File: src/rtl/rv32i_wb_arbiter.sv
// rtl/rv32i_wb_arbiter.sv - merges pipeline writeback and mul/div results onto one register-file write port
module rv32i_wb_arbiter #(
    parameter int WIDTH        = 32,
    parameter int DEPTH        = 2,
    parameter int STARVE_LIMIT = 4
) (
    input  logic                       clk,
    input  logic                       rst,
    input  logic                       i_pipe_valid,
    input  logic [4:0]                 i_pipe_rd,
    input  logic [WIDTH-1:0]           i_pipe_data,
    output logic                       o_stall,
    input  logic                       i_md_valid,
    output logic                       o_md_ready,
    input  logic [4:0]                 i_md_rd,
    input  logic [WIDTH-1:0]           i_md_data,
    output logic                       o_we,
    output logic [4:0]                 o_rd_addr,
    output logic [WIDTH-1:0]           o_rd_data,
    output logic [$clog2(DEPTH):0]     o_fifo_count
);

    localparam int PW = (DEPTH > 1) ? $clog2(DEPTH) : 1;
    localparam int CW = $clog2(DEPTH) + 1;
    localparam int SW = $clog2(STARVE_LIMIT + 1);

    logic [4:0]       r_fifo_rd   [DEPTH];
    logic [WIDTH-1:0] r_fifo_data [DEPTH];
    logic [PW-1:0]    r_wr_ptr;
    logic [PW-1:0]    r_rd_ptr;
    logic [CW-1:0]    r_count;
    logic [SW-1:0]    r_starve;
    logic             r_stall;
    logic             r_we;
    logic [4:0]       r_rd_addr;
    logic [WIDTH-1:0] r_rd_data;

    logic             w_md_ready;
    logic             w_md_xfer;
    logic             w_fifo_empty;
    logic             w_pipe_win;
    logic             w_pop;
    logic             w_bypass;
    logic             w_push;
    logic [SW-1:0]    w_starve_next;
    logic [CW-1:0]    w_count_next;

    // Ready is combinational from occupancy so a full FIFO never accepts on its popping cycle
    assign w_md_ready   = (r_count < CW'(DEPTH));
    assign o_md_ready   = !rst && w_md_ready;
    assign w_md_xfer    = i_md_valid && o_md_ready;
    assign w_fifo_empty = (r_count == '0);

    // Slot arbitration: pipe first, then FIFO head, then a fresh mul/div result bypasses the FIFO
    always_comb begin
        w_pipe_win = i_pipe_valid && !r_stall && (i_pipe_rd != 5'd0);
        w_pop      = !w_pipe_win && !w_fifo_empty;
        w_bypass   = !w_pipe_win && w_fifo_empty && w_md_xfer && (i_md_rd != 5'd0);
        w_push     = w_md_xfer && (i_md_rd != 5'd0) && !w_bypass;
    end

    // Starvation counter counts pipe wins that left a buffered result waiting
    always_comb begin
        w_starve_next = r_starve;
        if (w_pop || w_fifo_empty) begin
            w_starve_next = '0;
        end else if (w_pipe_win && (r_starve != SW'(STARVE_LIMIT))) begin
            w_starve_next = r_starve + SW'(1);
        end
    end

    // Occupancy after this cycle's push and pop
    always_comb begin
        w_count_next = r_count + CW'(w_push) - CW'(w_pop);
    end

    // FIFO storage; contents are don't-care until a pointer points at them
    always_ff @(posedge clk) begin
        if (w_push) begin
            r_fifo_rd[r_wr_ptr]   <= i_md_rd;
            r_fifo_data[r_wr_ptr] <= i_md_data;
        end
    end

    // FIFO pointers, occupancy and the starvation guard
    always_ff @(posedge clk or posedge rst) begin
        if (rst) begin
            r_wr_ptr <= '0;
            r_rd_ptr <= '0;
            r_count  <= '0;
            r_starve <= '0;
            r_stall  <= 1'b0;
        end else begin
            if (w_push) begin
                r_wr_ptr <= r_wr_ptr + PW'(1);
            end
            if (w_pop) begin
                r_rd_ptr <= r_rd_ptr + PW'(1);
            end
            r_count  <= w_count_next;
            r_starve <= w_starve_next;
            r_stall  <= (w_starve_next == SW'(STARVE_LIMIT));
        end
    end

    // Registered write port; address and data hold when no slot is written
    always_ff @(posedge clk or posedge rst) begin
        if (rst) begin
            r_we      <= 1'b0;
            r_rd_addr <= '0;
            r_rd_data <= '0;
        end else begin
            r_we <= w_pipe_win || w_pop || w_bypass;
            if (w_pipe_win) begin
                r_rd_addr <= i_pipe_rd;
                r_rd_data <= i_pipe_data;
            end else if (w_pop) begin
                r_rd_addr <= r_fifo_rd[r_rd_ptr];
                r_rd_data <= r_fifo_data[r_rd_ptr];
            end else if (w_bypass) begin
                r_rd_addr <= i_md_rd;
                r_rd_data <= i_md_data;
            end
        end
    end

    assign o_stall      = r_stall;
    assign o_we         = r_we;
    assign o_rd_addr    = r_rd_addr;
    assign o_rd_data    = r_rd_data;
    assign o_fifo_count = r_count;

endmodule

File: config.mk
export PLATFORM = asap7
export DESIGN_NAME = rv32i_wb_arbiter
export DESIGN_NICKNAME = d
export VERILOG_FILES = /design/src/rtl/rv32i_wb_arbiter.sv
export SDC_FILE = /design/constraint.sdc
export NUM_CORES = 1
export LEC_CHECK = 0
export BUFFER_PORTS_ARGS = -buffer_cell BUFx2_ASAP7_75t_R
export CORE_MARGIN = 1.5
export CORE_UTILIZATION = 50
export CORNER = TC
export DETAILED_ROUTE_END_ITERATION = 10
export GPL_TIMING_DRIVEN = 0
export PLACE_DENSITY = 0.74
export SLEW_MARGIN = 20
export SYNTH_ARGS = -nofsm -noshare
export SYNTH_HDL_FRONTEND = slang
export SYNTH_SLANG_ARGS = --single-unit
File: constraint.sdc
# times in ps, capacitances in fF
create_clock -name clk -period 480 [get_ports clk]
set_input_delay 96 -clock clk [delete_from_list [all_inputs] [get_ports clk]]
set_output_delay 96 -clock clk [all_outputs]
set_load 5 [all_outputs]
File: asap7_excerpts/config.mk
# Excerpt of asap7/config.mk
# A value set with ?= is a default, which the design's own settings replace.
export DONT_USE_CELLS          = *x1p*_ASAP7* *xp*_ASAP7*
export DONT_USE_CELLS          += SDF* ICG*
export IO_PLACER_H             ?= M4
export IO_PLACER_V             ?= M5
export PLACE_DENSITY ?= 0.60
export MIN_ROUTING_LAYER       ?= M2
export MIN_CLK_ROUTING_LAYER   ?= M4
export MAX_ROUTING_LAYER       ?= M7
File: asap7_excerpts/tech.lef
# Excerpt of asap7/lef/asap7_tech_1x_201209.lef
LAYER M2
  TYPE ROUTING ;
  DIRECTION HORIZONTAL ;
  WIDTH 0.018 ;
  PITCH 0.045 0.036 ;
END M2
LAYER M3
  TYPE ROUTING ;
  DIRECTION VERTICAL ;
  PITCH 0.036 ;
  WIDTH 0.018 ;
END M3
LAYER M4
  TYPE ROUTING ;
  DIRECTION HORIZONTAL ;
  PITCH 0.048 ;
  WIDTH 0.024 ;
END M4
LAYER M5
  TYPE ROUTING ;
  DIRECTION VERTICAL ;
  PITCH 0.048 ;
  WIDTH 0.024 ;
END M5
LAYER M6
  TYPE ROUTING ;
  DIRECTION HORIZONTAL ;
  PITCH 0.064 ;
  WIDTH 0.032 ;
END M6
LAYER M7
  TYPE ROUTING ;
  DIRECTION VERTICAL ;
  PITCH 0.064 ;
  WIDTH 0.032 ;
  TYPE ROUTING ;
  DIRECTION VERTICAL ;
END M7
# Excerpt of asap7/lef/asap7sc7p5t_28_R_1x_220121a.lef
SITE asap7sc7p5t
  CLASS CORE ;
  SIZE 0.054 BY 0.270 ;
END asap7sc7p5t
File: asap7_excerpts/setRC.tcl
# Excerpt of asap7/setRC.tcl
# kohm/um and fF/um, for estimates until the routed wires are extracted.
set_layer_rc -layer M2 -resistance 4.62311E-02 -capacitance 1.84542E-01
set_layer_rc -layer M3 -resistance 3.63251E-02 -capacitance 1.53955E-01
set_layer_rc -layer M4 -resistance 2.03083E-02 -capacitance 1.89434E-01
set_layer_rc -layer M5 -resistance 1.93005E-02 -capacitance 1.71593E-01
set_layer_rc -layer M6 -resistance 1.18619E-02 -capacitance 1.76146E-01
set_layer_rc -layer M7 -resistance 1.25311E-02 -capacitance 1.47030E-01
set_wire_rc -signal -resistance 3.23151E-02 -capacitance 1.73323E-01
set_wire_rc -clock -resistance 5.13971E-02 -capacitance 1.44549E-01
File: asap7_excerpts/cells.lib
/* An excerpt, not the whole library; the values are those that the flow read. It holds, for a
   selection of cell families, the type with the most instances after synthesis (run 1). Some cells
   of the worst setup path after synthesis (run 1) are included. Delay tables are given for some
   arcs of that path, cut to the rows and columns near its slews and loads. All files have the units
   and conditions of the first. Everything else is left out. */
/* asap7/lib/NLDM/asap7sc7p5t_AO_RVT_TT_nldm_211120.lib.gz */
library (asap7sc7p5t_AO_RVT_TT_nldm_211120) {
  delay_model : table_lookup;
  capacitive_load_unit (1,ff);
  leakage_power_unit : "1pW";
  time_unit : "1ps";
  voltage_unit : "1V";
  nom_temperature : 25;
  nom_voltage : 0.7;
  operating_conditions (PVT_0P7V_25C) {
    process : 1;
    temperature : 25;
    voltage : 0.7;
  }
  lu_table_template (delay_template_7x7_x1) {
    variable_1 : input_net_transition;
    variable_2 : total_output_net_capacitance;
  }
  cell (AO21x1_ASAP7_75t_R) {
    area : 0.08748;
    leakage_power () {
      value : 121.333;
    }
    pin (Y) {
      direction : output;
      function : "(A1 * A2) + (B)";
      timing () {
        related_pin : "A2";
        timing_sense : positive_unate;
        timing_type : combinational;
        cell_rise (delay_template_7x7_x1) {
          index_1 ("20, 40, 80");
          index_2 ("0.72, 1.44, 2.88");
          values ( \
            "21.2231, 24.5057, 30.5382", \
            "25.2341, 28.6033, 34.7902", \
            "30.7877, 34.2057, 40.339" \
          );
        }
      }
    }
    pin (A1) {
      direction : input;
      capacitance : 0.556025;
    }
    pin (A2) {
      direction : input;
      capacitance : 0.57002;
    }
    pin (B) {
      direction : input;
      capacitance : 0.570737;
    }
  }
}
/* asap7/lib/NLDM/asap7sc7p5t_INVBUF_RVT_TT_nldm_220122.lib.gz */
library (asap7sc7p5t_INVBUF_RVT_TT_nldm_211120) {
  lu_table_template (delay_template_7x7_x1) {
    variable_1 : input_net_transition;
    variable_2 : total_output_net_capacitance;
  }
  cell (BUFx6f_ASAP7_75t_R) {
    area : 0.1458;
    pin (Y) {
      direction : output;
      function : "A";
      timing () {
        related_pin : "A";
        timing_sense : positive_unate;
        timing_type : combinational;
        cell_rise (delay_template_7x7_x1) {
          index_1 ("10, 20, 40, 80");
          index_2 ("5.76, 11.52, 23.04, 46.08");
          values ( \
            "18.8364, 23.095, 31.0416, 46.5694", \
            "22.1322, 26.3731, 34.3126, 49.7557", \
            "27.1907, 31.4782, 39.4574, 54.9336", \
            "34.1041, 38.4662, 46.4557, 61.9693" \
          );
        }
      }
    }
    pin (A) {
      direction : input;
      capacitance : 1.20287;
    }
  }
  cell (INVx1_ASAP7_75t_R) {
    area : 0.04374;
    leakage_power () {
      value : 51.1588;
    }
    pin (Y) {
      direction : output;
      function : "!A";
    }
    pin (A) {
      direction : input;
      capacitance : 0.619928;
    }
  }
  cell (INVx2_ASAP7_75t_R) {
    area : 0.05832;
    pin (Y) {
      direction : output;
      function : "!A";
      timing () {
        related_pin : "A";
        timing_sense : negative_unate;
        timing_type : combinational;
        cell_rise (delay_template_7x7_x1) {
          index_1 ("5, 10");
          index_2 ("23.04, 46.08, 92.16");
          values ( \
            "49.3146, 94.8683, 185.85", \
            "51.0889, 96.5722, 187.521" \
          );
        }
      }
    }
    pin (A) {
      direction : input;
      capacitance : 1.19281;
    }
  }
}
/* asap7/lib/NLDM/asap7sc7p5t_OA_RVT_TT_nldm_211120.lib.gz */
library (asap7sc7p5t_OA_RVT_TT_nldm_211120) {
  cell (OA211x2_ASAP7_75t_R) {
    area : 0.11664;
    leakage_power () {
      value : 158.446;
    }
    pin (Y) {
      direction : output;
      function : "(A1 * B * C) + (A2 * B * C)";
    }
    pin (A1) {
      direction : input;
      capacitance : 0.488092;
    }
    pin (A2) {
      direction : input;
      capacitance : 0.516908;
    }
    pin (B) {
      direction : input;
      capacitance : 0.393812;
    }
    pin (C) {
      direction : input;
      capacitance : 0.404454;
    }
  }
}
/* asap7/lib/NLDM/asap7sc7p5t_SEQ_RVT_TT_nldm_220123.lib */
library (asap7sc7p5t_SEQ_RVT_TT_nldm_220123) {
  cell (DFFHQNx1_ASAP7_75t_R) {
    area : 0.2916;
    leakage_power () {
      value : 229.737;
    }
    pin (QN) {
      direction : output;
      function : "IQN";
    }
    pin (CLK) {
      direction : input;
      capacitance : 0.474736;
    }
    pin (D) {
      direction : input;
      capacitance : 0.558822;
    }
    ff (IQN,IQNN) {
      clocked_on : "CLK";
      next_state : "!D";
    }
  }
}
/* asap7/lib/NLDM/asap7sc7p5t_SIMPLE_RVT_TT_nldm_211120.lib.gz */
library (asap7sc7p5t_SIMPLE_RVT_TT_nldm_211120) {
  lu_table_template (delay_template_7x7_x1) {
    variable_1 : input_net_transition;
    variable_2 : total_output_net_capacitance;
  }
  cell (AND3x1_ASAP7_75t_R) {
    area : 0.08748;
    pin (Y) {
      direction : output;
      function : "(A * B * C)";
      timing () {
        related_pin : "B";
        timing_sense : positive_unate;
        timing_type : combinational;
        cell_rise (delay_template_7x7_x1) {
          index_1 ("5, 10, 20");
          index_2 ("1.44, 2.88");
          values ( \
            "26.7061, 33.1734", \
            "27.8392, 34.2918", \
            "30.0796, 36.5231" \
          );
        }
      }
    }
    pin (A) {
      direction : input;
      capacitance : 0.589755;
    }
    pin (B) {
      direction : input;
      capacitance : 0.553015;
    }
    pin (C) {
      direction : input;
      capacitance : 0.55229;
    }
  }
  cell (NOR2x1_ASAP7_75t_R) {
    area : 0.08748;
    leakage_power () {
      value : 82.0628;
    }
    pin (Y) {
      direction : output;
      function : "(!A * !B)";
    }
    pin (A) {
      direction : input;
      capacitance : 1.00136;
    }
    pin (B) {
      direction : input;
      capacitance : 1.01718;
    }
  }
}
# == Word-level counts from Yosys, hierarchy flattened ==
# Memory sizes are Yosys's and may differ from the RTL's.
# Index checks and enable logic that the tools add are counted.
# W data, S select, Z words.
# totals
out_inout_bits,42
mem_count,2
ff_bits,46
elab_cells,51
mem_bits_rw,74
inputBits,78
# mem_list
memory,depth,word_bits,read_ports,rd_ports_with_merged_regs,wr,line_no,source
r_fifo_data,2,32,1,0,1,28,logic [WIDTH-1:0] r_fifo_data [DEPTH];
r_fifo_rd,2,5,1,0,1,27,logic [4:0] r_fifo_rd [DEPTH];
# op_classes
n_eq_ne,2
n_addsub,5
n_reduce_logical,23
order_cmp,1
muxes,10
# op_table
operator,count
$mux W32,3
$mux W5,3
$logic_and A1 B1 Y1,11
$reduce_bool A5 Y1,2
$mux W3,2
$logic_not A1 Y1,5
$add A3 B1 Y3 const B,1
$eq A3 B3 Y1 const B,1
$logic_or A1 B1 Y1,3
$ne A3 B3 Y1 const B,1
$reduce_bool A3 Y1,1
$add A1 B1 Y1 const B,2
$add A2 B1 Y2,1
$logic_not A2 Y1,1
$lt A2 B2 Y1 const B,1
$mux W1,2
$sub A2 B1 Y2,1

# == Logic depth before layout (Yosys ltp) ==
# Gate-level depths: netlist (run 1).
# logic_depth
depth_word,11
ltp_mapped,8
ltp_nobuf,6

# == Worst setup path before layout (run 1) ==
# Ideal clock, no wire load.
# synth_timing
kind,input to register
from,input rst
to,memory r_fifo_data[1][22]
setup_time_ps,19.9
arrival_ps,355.3
path_stages,7
path_slack_ps,104.7
t_required_ps,460.1
cell_sequence,INVx2 > AND4x1 > BUFx6f > AND3x1 > BUFx6f > BUFx3 > AO21x1
# synth_between
elab_chain_cells,9
# synth_lines
element,line_no,source
start: declaration,8,"input logic rst,"
$logic_not A1 Y1 (no line) (*),-,
$logic_and A1 B1 Y1 (*),50,assign o_md_ready = !rst && w_md_ready;
$logic_and A1 B1 Y1 (*),51,assign w_md_xfer = i_md_valid && o_md_ready;
$logic_and A1 B1 Y1 (2 in series),58,w_bypass = !w_pipe_win && w_fifo_empty && w_md_xfer && (i_md_rd != 5'd0);
$logic_not A1 Y1,59,w_push = w_md_xfer && (i_md_rd != 5'd0) && !w_bypass;
$logic_and A1 B1 Y1 (*),59,
$mux W1 (*),79,if (w_push) begin
$mux W1 (not written as such) (*),81,r_fifo_data[r_wr_ptr] <= i_md_data;
end: declaration,28,
# Every way passes the cells marked *; elsewhere a longest branch is shown, timed or not.

# == Worst setup path in the final report (run 1) ==
# layout_timing
from,input rst
to,output o_md_ready
# layout_between
elab_chain_cells,2
# layout_lines
element,line_no,source
$logic_not A1 Y1 (no line),-,
$logic_and A1 B1 Y1,50,
end: declaration,14,"output logic o_md_ready,"
# Every way passes these cells.

# == The excerpt's cells in the synthesized netlist (run 1) ==
# synth_cell_usage
lib_cell,count,total_area_um2
AO21x1,83,7.261
INVx1,82,3.587
NOR2x1,75,6.561
DFFHQNx1,74,21.578
OA211x2,70,8.165
AND3x1,7,0.612
BUFx6f,5,0.729
INVx2,1,0.058
types not in the excerpt (21),229,37.164
total,626,85.716

# == Worst setup path after synthesis (run 1), arc by arc ==
# Ideal clock, no wire load.
# synth_path_start
kind,input to register
input_arrival_ps,96.0
# synth_arcs
lib_cell,pins,edge_in_out,in_slew_ps,fanout,load_fF,cell_delay_ps,out_arrival_ps
INVx2,A->Y,fall->rise,0.0,48,35.11,71.4,167.4
AND4x1,B->Y,rise->rise,154.9,1,1.20,53.6,221.0
BUFx6f,A->Y,rise->rise,21.6,10,7.78,24.0,245.0
AND3x1,B->Y,rise->rise,15.9,3,2.37,33.3,278.3
BUFx6f,A->Y,rise->rise,26.7,10,11.66,28.2,306.5
BUFx3,A->Y,rise->rise,21.6,10,6.15,27.9,334.4
AO21x1,A2->Y,rise->rise,22.2,1,0.56,20.9,355.3
# synth_capture
arrival_ps,355.3
t_required_ps,460.1
path_slack_ps,104.7

==> results of run 1 <==
-- Yosys cell counts --
library cell	instances
AND2x2	6
AND3x1	7
AND4x1	2
AO21x1	83
AO21x2	30
AO221x1	35
AO32x1	2
AOI21x1	1
BUFx12f	6
BUFx2	28
BUFx3	12
BUFx4f	1
BUFx6f	5
DFFASRHQNx1	46
DFFHQNx1	74
INVx1	82
INVx2	1
INVx4	1
NAND2x1	42
NOR2x1	75
NOR2x2	1
OA211x2	70
OA21x2	5
OR3x1	3
OR4x1	1
OR5x1	2
TIEHIx1	1
XNOR2x2	3
XOR2x2	1
-- per-layer routing --
| layer | global-route usage (%) | share of wire (%) | up-vias |
|---|---|---|---|
| M7 | 0 | 0 | - |
| M1 | - | - | 2464 |
| M3 | 19.10 | 48 | 470 |
| M2 | 21.35 | 36 | 3557 |
| M4 | 3.000 | 10 | 92 |
| M6 | 0 | 0 | 0 |
| M5 | 4.145 | 5.3 | 4 |
-- cells by family after synthesis --
logic type / count (synthesis) / synth area share, %
other cells: 1 / 0.05103
flops: 120 / 45.52
buf+inv: 136 / 10.78
xor+xnor: 4 / 0.7484
compound gates: 226 / 28.53
simple gates: 139 / 14.37
-- power groups by stage --
stage          logic, mW  clock network [mW]  registers, mW
2_1_floorplan      0.709                   0          0.644
3_3_place_gp       0.842                   0          0.650
3_5_place_dp       0.854                   0          0.654
4_1_cts            0.859               0.324          0.646
5_1_grt            0.896               0.334          0.653
6_report           0.857               0.322          0.645
-- worst min-delay path by stage --
stage,from,slack [ps],endpoint
2_1_floorplan,r_fifo_data[1][10],69,r_fifo_data[1][10]
3_3_place_gp,o_rd_data[0],70,o_rd_data[0]
3_5_place_dp,o_rd_data[4],70,o_rd_data[4]
4_1_cts,i_md_data[6],33,r_fifo_data[1][6]
5_1_grt,i_md_data[9],31,r_fifo_data[0][9]
6_report,i_md_data[30],37,r_fifo_data[1][30]
-- critical path, cell delays in order --
cell    delay, ps
BUFx2          16
INVx2          86
AND2x2         46
BUFx2          28
-- registers in the layout, indices dropped and copies added, names as in the netlist --
register,flops
o_stall,1
r_starve,3
r_wr_ptr,1
o_fifo_count,2
o_rd_addr,5
o_we,1
r_fifo_data,64
r_fifo_rd,10
o_rd_data,32
r_rd_ptr,1
-- final cells by class --
type / count / share of cell area (%)
inverters: 84 / 3.578
repair buffers: 119 / 8.317
plain buffers: 52 / 5.284
tie cells: 46 / 1.929
multi-input cells: 369 / 35.87
clock buffers: 32 / 4.934
well taps: 96 / 2.684
flip-flops and latches: 120 / 37.41
-- metrics by stage --
step	util (%)	power, mW	worst slack, ps	std cells
floorplan	-	1.353	104.7	671
global placement	58.55	1.492	44.46	886
detailed placement	58.55	1.508	39.99	886
CTS	61.59	1.828	95.11	918
global route	61.59	1.884	83.89	918
finish	61.59	1.824	96.54	918
==> flow_metrics.tcl, run 1 <==
set metrics [dict create \
    status "completed" \
    wire_per_inst_um 2.272 \
    p_sw_share_pct 34.44 \
    wl_m3_um 1003 \
    required_ps 384 \
    r2r_end "r_fifo_data[1][25]" \
    drt_wl_total_um 2086 \
    synth_area_leaders "DFFHQNx1 (25%), DFFASRHQNx1 (20%), OA211x2 (9.5%), AO21x1 (8.5%), NOR2x1 (7.7%)" \
    cts_setup_buffers 0 \
    synthesis.area_sq_um 85.72 \
    fin_tns_setup_ps 0 \
    seq_area_sq_um 39.02 \
    grt_pass1_vias 6251 \
    cts_made_buffers 17 \
    stdcell_area_sq_um 104.3 \
    syn-mean-instance-area_sq_um 0.1369 \
    dpl-instance-area_sq_um 99.16 \
    tightest_slew_ps 214.3 \
    cp-endpoint "o_md_ready" \
    leakage_nw 79.41 \
    crit_type "primary input to output port" \
    clk_pin_slew_ps 15 \
    ir_drop_mv 4.410 \
    r2r_cells 6 \
    finalCritPeriodShare_pct 79.89 \
    die_area_sq_um 259.0 \
    setup_viol 0 \
    arrival_ps 287 \
    vias 6587 \
    synth_cell_types 29 \
    p_sw_mw 0.6283 \
    design.core.area_sq_um 169.4 \
    wl_m2_um 760 \
    initial_core_util_pct 50.61 \
    multiInputGateArea_sq_um 37.41 \
    skew_ps 5.089 \
    nets 887 \
    globalplace.congestion 0.5561 \
    hold_viol 0 \
    crit_start "rst" \
    post-dp-hpwl_um 1496 \
    synth_top_area_cell "DFFHQNx1" \
    grt.overflow.total 0 \
    holdPathStages 2 \
    maxCapViolCount 0 \
    port_buffers 119 \
    gr-usage-all-layers_pct 9.743 \
    end_kind "output port" \
    root_buffer "BUFx4" \
    r2r_start "o_fifo_count[1]" \
    dr_wl_m4_um 211 \
    drive_gt1_share_pct 39.05 \
    mostFrequentLayoutCells "BUFx2 (153), AO21x1 (83), INVx1 (82)" \
    p_per_area_nw_per_um2 17490 \
    dr.first_iter.drc_count 186 \
    grt_pass1_wl_um 3231 \
    cts_max_level 4 \
    first_pass_iters 4 \
    boundaryPins 120 \
    fp.dieW_um 16.09 \
    hold_path_class "primary input to flip-flop" \
    internal_power_mw 1.196 \
    critPathMaxFanout 48 \
    period_minus_slack_ps 383.5 \
    num_rows 48 \
    route.detailed.drc 0 \
    seq_power_share_pct 35.4 \
    p_clk_share_pct 17.6 \
    rsz0062_at_grt "false" \
    die_h_um 16.09 \
    pwr-share-comb_pct 47.0 \
    cts_tree "built" \
    synth_cells 626 \
    fillCellCount 876 \
    ys_seq_area_share_pct 45.52 \
    post_cts_resized 0 \
    clkSinkCount 120 \
    clock_path_buffers 2 \
    grt_max_degree 49 \
    postRouteAntennaNets 0 \
    fmax_mhz 2608 \
    slew_viol_final 0 \
    num_antenna_cells 0 \
    synthToLayoutAreaGrowth_pct 21.69 \
    vias_per_cell 7.175 \
    start_kind "primary input" \
    slew_headroom_pct 33.02 \
    regToRegSetupSlack_ps 177 \
    cts_hold_buf 0 \
    synth.ff_latch_count 120 \
    clk_latency_ps 83 \
    whs_ps 37.17 \
    netlist.area_leader.share_pct 25.17 \
    final_common_cell "BUFx2" \
    ys_warn_count 1 \
]
Note: power is estimated with default switching activity, not from simulation.
==> run 2: changes to the inputs <==
--- a/config.mk
+++ b/config.mk
@@ -11,7 +11,7 @@
 export CORNER = TC
 export DETAILED_ROUTE_END_ITERATION = 10
 export GPL_TIMING_DRIVEN = 0
-export PLACE_DENSITY = 0.74
+export PLACE_DENSITY = 0.77
 export SLEW_MARGIN = 20
 export SYNTH_ARGS = -nofsm -noshare
 export SYNTH_HDL_FRONTEND = slang
==> constraint.sdc (replaced) <==
# times in ps, capacitances in fF
create_clock -name clk -period 330 [get_ports clk]
set_input_delay 66 -clock clk [delete_from_list [all_inputs] [get_ports clk]]
set_output_delay 66 -clock clk [all_outputs]
set_load 5 [all_outputs]
==> run 2 against run 1 <==
Cell count unchanged. Clock skew down 0.66 ps. Combinational power up 46%. First-iteration DRC count down 17%. Die area unchanged. Critical endpoint is now r_fifo_data[1][6]. Largest cell class unchanged. Largest power group unchanged.
==> flow_metrics.tcl, run 2 (synthesis results as in run 1) <==
set metrics [dict create \
    instances_no_fill 918 \
    p_sw_share_pct 34.72 \
    fmax_mhz 3334 \
    hold_path_class "primary input to flip-flop" \
    gr-usage-all-layers_pct 9.598 \
    vias 6552 \
    die_h_um 16.09 \
    finalCritPeriodShare_pct 90.90 \
    post_cts_resized 0 \
    seq_power_share_pct 35.4 \
    setup_viol 0 \
    whs_ps 7.091 \
    clk_latency_ps 83 \
    internal_power_mw 1.734 \
    critPathMaxFanout 10 \
    crit_family "simple AND/OR/NAND/NOR gates" \
    final_common_cell "BUFx2" \
    cts_tree "built" \
    postRouteAntennaNets 0 \
    tightest_slew_ps 161.6 \
    synthToLayoutAreaGrowth_pct 21.74 \
    dr.first_iter.drc_count 155 \
    required_ps 399 \
    design.core.area_sq_um 169.4 \
    hold_viol 0 \
    grt_pass1_vias 6091 \
    port_buffers 119 \
    die_area_sq_um 259.0 \
    vias_per_cell 7.137 \
    p_sw_mw 0.9224 \
    first_pass_iters 4 \
    clkSinkCount 120 \
    cp_slowest_cell "DFFASRHQNx1" \
    fp.dieW_um 16.09 \
    route.detailed.drc 0 \
    start_kind "flip-flop" \
    rsz0062_at_grt "false" \
    critPathBufInv 2 \
    period_minus_slack_ps 300.0 \
    p_per_area_nw_per_um2 25460 \
    num_rows 48 \
    root_buffer "BUFx4" \
    mostFrequentLayoutCells "BUFx2 (150), AO21x1 (83), INVx1 (82)" \
    skew_ps 4.431 \
    regMostFlops "r_fifo_data" \
    cts_made_buffers 17 \
    grt_max_degree 49 \
    slew_viol_final 0 \
    status "completed" \
    cp_slowest_stage_delay_ps 78 \
    leakage_nw 79.58 \
    clk_pin_slew_ps 14 \
    wire_per_inst_um 2.255 \
    nets 887 \
    num_antenna_cells 0 \
    cts_hold_buf 0 \
    cts_max_level 4 \
    drive_gt1_share_pct 39.05 \
    dp_cells 886 \
    grt.overflow.total 0 \
    grt_pass1_wl_um 3183 \
    p_clk_share_pct 17.8 \
    ir_drop_mv 5.602 \
    clock_path_buffers 2 \
    boundaryPins 120 \
    cts_setup_buffers 0 \
    largest_register_ffs 64 \
    pwr-share-comb_pct 46.9 \
    crit_type "flip-flop to flip-flop" \
    slew_headroom_pct 49.49 \
    drt_wl_total_um 2070 \
    arrival_ps 369 \
    path_cells "NAND2x1, AO21x2, AND3x1, BUFx6f, BUFx3, AO21x1" \
    end_kind "flip-flop" \
    post-dp-hpwl_um 1492 \
    maxCapViolCount 0 \
    fillCellCount 873 \
    initial_core_util_pct 50.61 \
    globalplace.congestion 0.5773 \
]
-- run 2: worst paths after layout --
| path | from | depth (start not counted) | to | slack [ps] |
|---|---|---|---|---|
| max | o_fifo_count[1] | 6 | r_fifo_data[1][6] | 30 |
| min | i_md_data[0] | 2 | r_fifo_data[0][0] | 7 |
| max reg2reg | o_fifo_count[1] | 6 | r_fifo_data[1][6] | 30 |
| min reg2reg | o_rd_data[1] | 2 | o_rd_data[1] | 71 |
| max in group asynchronous | rst | 2 | o_rd_data[25] | 267 |
| min in group asynchronous | rst | 2 | o_rd_data[10] | 11 |
-- run 2: power groups by stage --
stage	clock [mW]	combinational, mW	sequential (mW)
floorplan	0	1.03	0.937
CTS	0.475	1.25	0.940
finish	0.472	1.25	0.940
global placement	0	1.22	0.946
global route	0.489	1.30	0.952
detailed placement	0	1.24	0.953
-- run 2: cell type report --
type | instances | area [sq um] | share of cell area [%]
tie | 46 | 2.012 | 1.928
clock buffer | 27 | 4.811 | 4.611
clock inverter | 5 | 0.3645 | 0.3493
buffer | 52 | 5.511 | 5.282
inverter | 84 | 3.747 | 3.591
timing repair buffer | 119 | 8.675 | 8.314
sequential | 120 | 39.02 | 37.39
multi-input combinational | 369 | 37.41 | 35.85
tap | 96 | 2.799 | 2.683
-- run 2: worst register-to-register path: cells and delay by family (launching register included) --
kind,cells,stage delay [ps]
simple gates,2,80
flops,1,78
compound gates,2,64
buf+inv,2,64
-- run 2: metal layers --
layer	vias to the layer above	track usage (%)	routed length [um]	part of all wire [%]
M5	0	4.471	124	6.0
M3	484	18.33	965	47
M7	-	0	0	0
M2	3520	20.87	739	36
M4	84	3.390	241	12
M6	0	0	0	0
M1	2464	-	-	-
-- run 2: stage by stage --
step | instance area, sq um | total power [mW] | setup TNS (ps) | util [%] | setup slack [ps]
2_1_floorplan | 87.70 | 1.969 | 0 | - | 13.79
3_5_place_dp | 99.17 | 2.192 | -3764 | 58.56 | -44.22
3_3_place_gp | 99.17 | 2.170 | -3231 | 58.56 | -39.92
4_1_cts | 104.3 | 2.663 | 0 | 61.61 | 33.62
6_report | 104.3 | 2.657 | 0 | 61.61 | 30.02
5_1_grt | 104.3 | 2.740 | 0 | 61.61 | 20.92
==> run 3: changes to the inputs <==
--- a/config.mk
+++ b/config.mk
@@ -9,6 +9,7 @@
 export CORE_MARGIN = 1.5
 export CORE_UTILIZATION = 50
 export CORNER = TC
+export CTS_BUF_LIST = BUFx4_ASAP7_75t_R
 export DETAILED_ROUTE_END_ITERATION = 10
 export GPL_TIMING_DRIVEN = 0
 export PLACE_DENSITY = 0.77
==> run 3 against run 2 <==
Largest cell class unchanged. Global-route usage about the same. Sequential cell count stayed put. Design area fell by 2.3%. Die area unchanged.
==> flow_metrics.tcl, run 3 (synthesis results as in run 1) <==
set metrics [dict create \
    status "completed" \
    fp.dieW_um 16.09 \
    design.core.area_sq_um 169.4 \
    required_ps 388 \
    multiInputGateArea_sq_um 37.41 \
    leakage_nw 75.35 \
    post-dp-hpwl_um 1492 \
    die_h_um 16.09 \
    grt.overflow.total 0 \
    tightest_slew_ps 162.8 \
    num_rows 48 \
    largest_register_ffs 64 \
    seq_area_sq_um 39.02 \
    p_sw_mw 0.9069 \
    dpl-instance-area_sq_um 99.17 \
    die_area_sq_um 259.0 \
    port_buffers 119 \
    whs_ps 12.95 \
    rsz0062_at_grt "false" \
    final_common_cell "BUFx2" \
    min-delay-start "i_md_data[7]" \
    num_antenna_cells 0 \
    stdcell_area_sq_um 102.0 \
    post_cts_resized 0 \
    use_m2_pct 20.83 \
    cts_made_buffers 17 \
    ir_drop_mv 4.944 \
    regToRegSetupSlack_ps 26 \
    clock_path_buffers 2 \
    seq_power_share_pct 38.0 \
    maxCapViolCount 0 \
    r2r_start "o_fifo_count[1]" \
    vias_per_cell 7.233 \
    nets 887 \
    wire_per_inst_um 2.245 \
    clk_pin_slew_ps 23 \
    initial_core_util_pct 50.61 \
    cts_max_level 4 \
    drt_wl_total_um 2061 \
    root_buffer "BUFx4" \
    skew_ps 5.336 \
    internal_power_mw 1.550 \
    route.detailed.drc 0 \
    vias 6640 \
    clk_latency_ps 74 \
    r2r_cells 6 \
    cts_hold_buf 0 \
    pwr-share-comb_pct 50.7 \
    hold_path_class "primary input to flip-flop" \
    critPathMaxFanout 48 \
    fin_tns_setup_ps 0 \
    p_per_area_nw_per_um2 24100 \
    slew_viol_final 0 \
    p_sw_share_pct 36.90 \
    drive_gt1_share_pct 39.05 \
    gr-usage-all-layers_pct 9.553 \
    holdPathStages 2 \
    finalCritPeriodShare_pct 92.76 \
    cts_setup_buffers 0 \
    postLayoutCoreUtil_pct 60.22 \
    arrival_ps 364 \
    end_kind "flip-flop" \
    globalplace.congestion 0.5773 \
    fmax_mhz 3267 \
    crit_type "primary input to flip-flop" \
    grt_use_m4_pct 3.435 \
    gr-max-usage-layer "M2" \
    r2r_end "r_fifo_data[1][19]" \
    synthToLayoutAreaGrowth_pct 18.98 \
    regMostFlops "r_fifo_data" \
    clkSinkCount 120 \
    grt_pass1_vias 6081 \
    holdPathEnd "r_fifo_data[0][7]" \
    cts_tree "built" \
    hold_viol 0 \
    boundaryPins 120 \
    slew_headroom_pct 49.11 \
    first_pass_iters 4 \
    start_kind "primary input" \
    p_clk_share_pct 11.3 \
    grt_pass1_wl_um 3170 \
    postRouteAntennaNets 0 \
    grt_max_degree 49 \
    dr.first_iter.drc_count 170 \
    mostFrequentLayoutCells "BUFx2 (147), AO21x1 (83), INVx1 (82)" \
    m3_usage_pct 18.24 \
    period_minus_slack_ps 306.1 \
    setup_viol 0 \
    fillCellCount 888 \
]
==> run 3: layer usage <==
| metal | up-vias | share of wire, % | routed length, um |
|---|---|---|---|
| M1 | 2464 | - | - |
| M2 | 3571 | 36 | 736 |
| M3 | 519 | 47 | 959 |
| M4 | 86 | 12 | 244 |
| M5 | 0 | 5.8 | 120 |
| M6 | 0 | 0 | 0 |
| M7 | - | 0 | 0 |
==> run 3: how the worst max path moves through the flow <==
stage                         start  slack (ps)            endpoint  cells past startpoint
detailed placement              rst         -44   r_fifo_data[1][2]                      8
floorplan                       rst          14  r_fifo_data[1][22]                      7
global placement                rst         -40  r_fifo_data[1][30]                      8
global route                    rst          16   r_fifo_data[1][2]                      8
CTS                 o_fifo_count[1]          32  r_fifo_data[1][22]                      6
finish                          rst          24   r_fifo_data[1][2]                      8
==> run 3: area by class of cell <==
type | instances | share of cell area (%)
clock inverter | 12 | 0.7577
tap | 96 | 2.745
tie | 46 | 1.973
timing repair buffer | 119 | 8.506
clock buffer | 20 | 2.001
sequential | 120 | 38.26
buffer | 52 | 5.404
multi-input combinational | 369 | 36.68
inverter | 84 | 3.674
==> run 3: stage by stage <==
step | std cells | setup slack, ps | total power, mW
2_1_floorplan | 671 | 13.79 | 1.969
3_3_place_gp | 886 | -39.92 | 2.170
3_5_place_dp | 886 | -44.22 | 2.192
4_1_cts | 918 | 32.38 | 2.462
5_1_grt | 918 | 16.43 | 2.539
6_report | 918 | 23.90 | 2.457
==> run 3: worst max-delay path, cell delays in order <==
cell and delay [ps]:
BUFx2 18, INVx3 54, AND4x1 54, BUFx6f 25
AND3x1 35, BUFx6f 29, BUFx3 32, AO21x1 24
==> run 3: power groups by stage <==
stage	sequential [mW]	combinational, mW	clock (mW)
finish	0.934	1.25	0.278
global route	0.947	1.30	0.295
CTS	0.935	1.25	0.280
detailed placement	0.953	1.24	0
global placement	0.946	1.22	0
floorplan	0.937	1.03	0
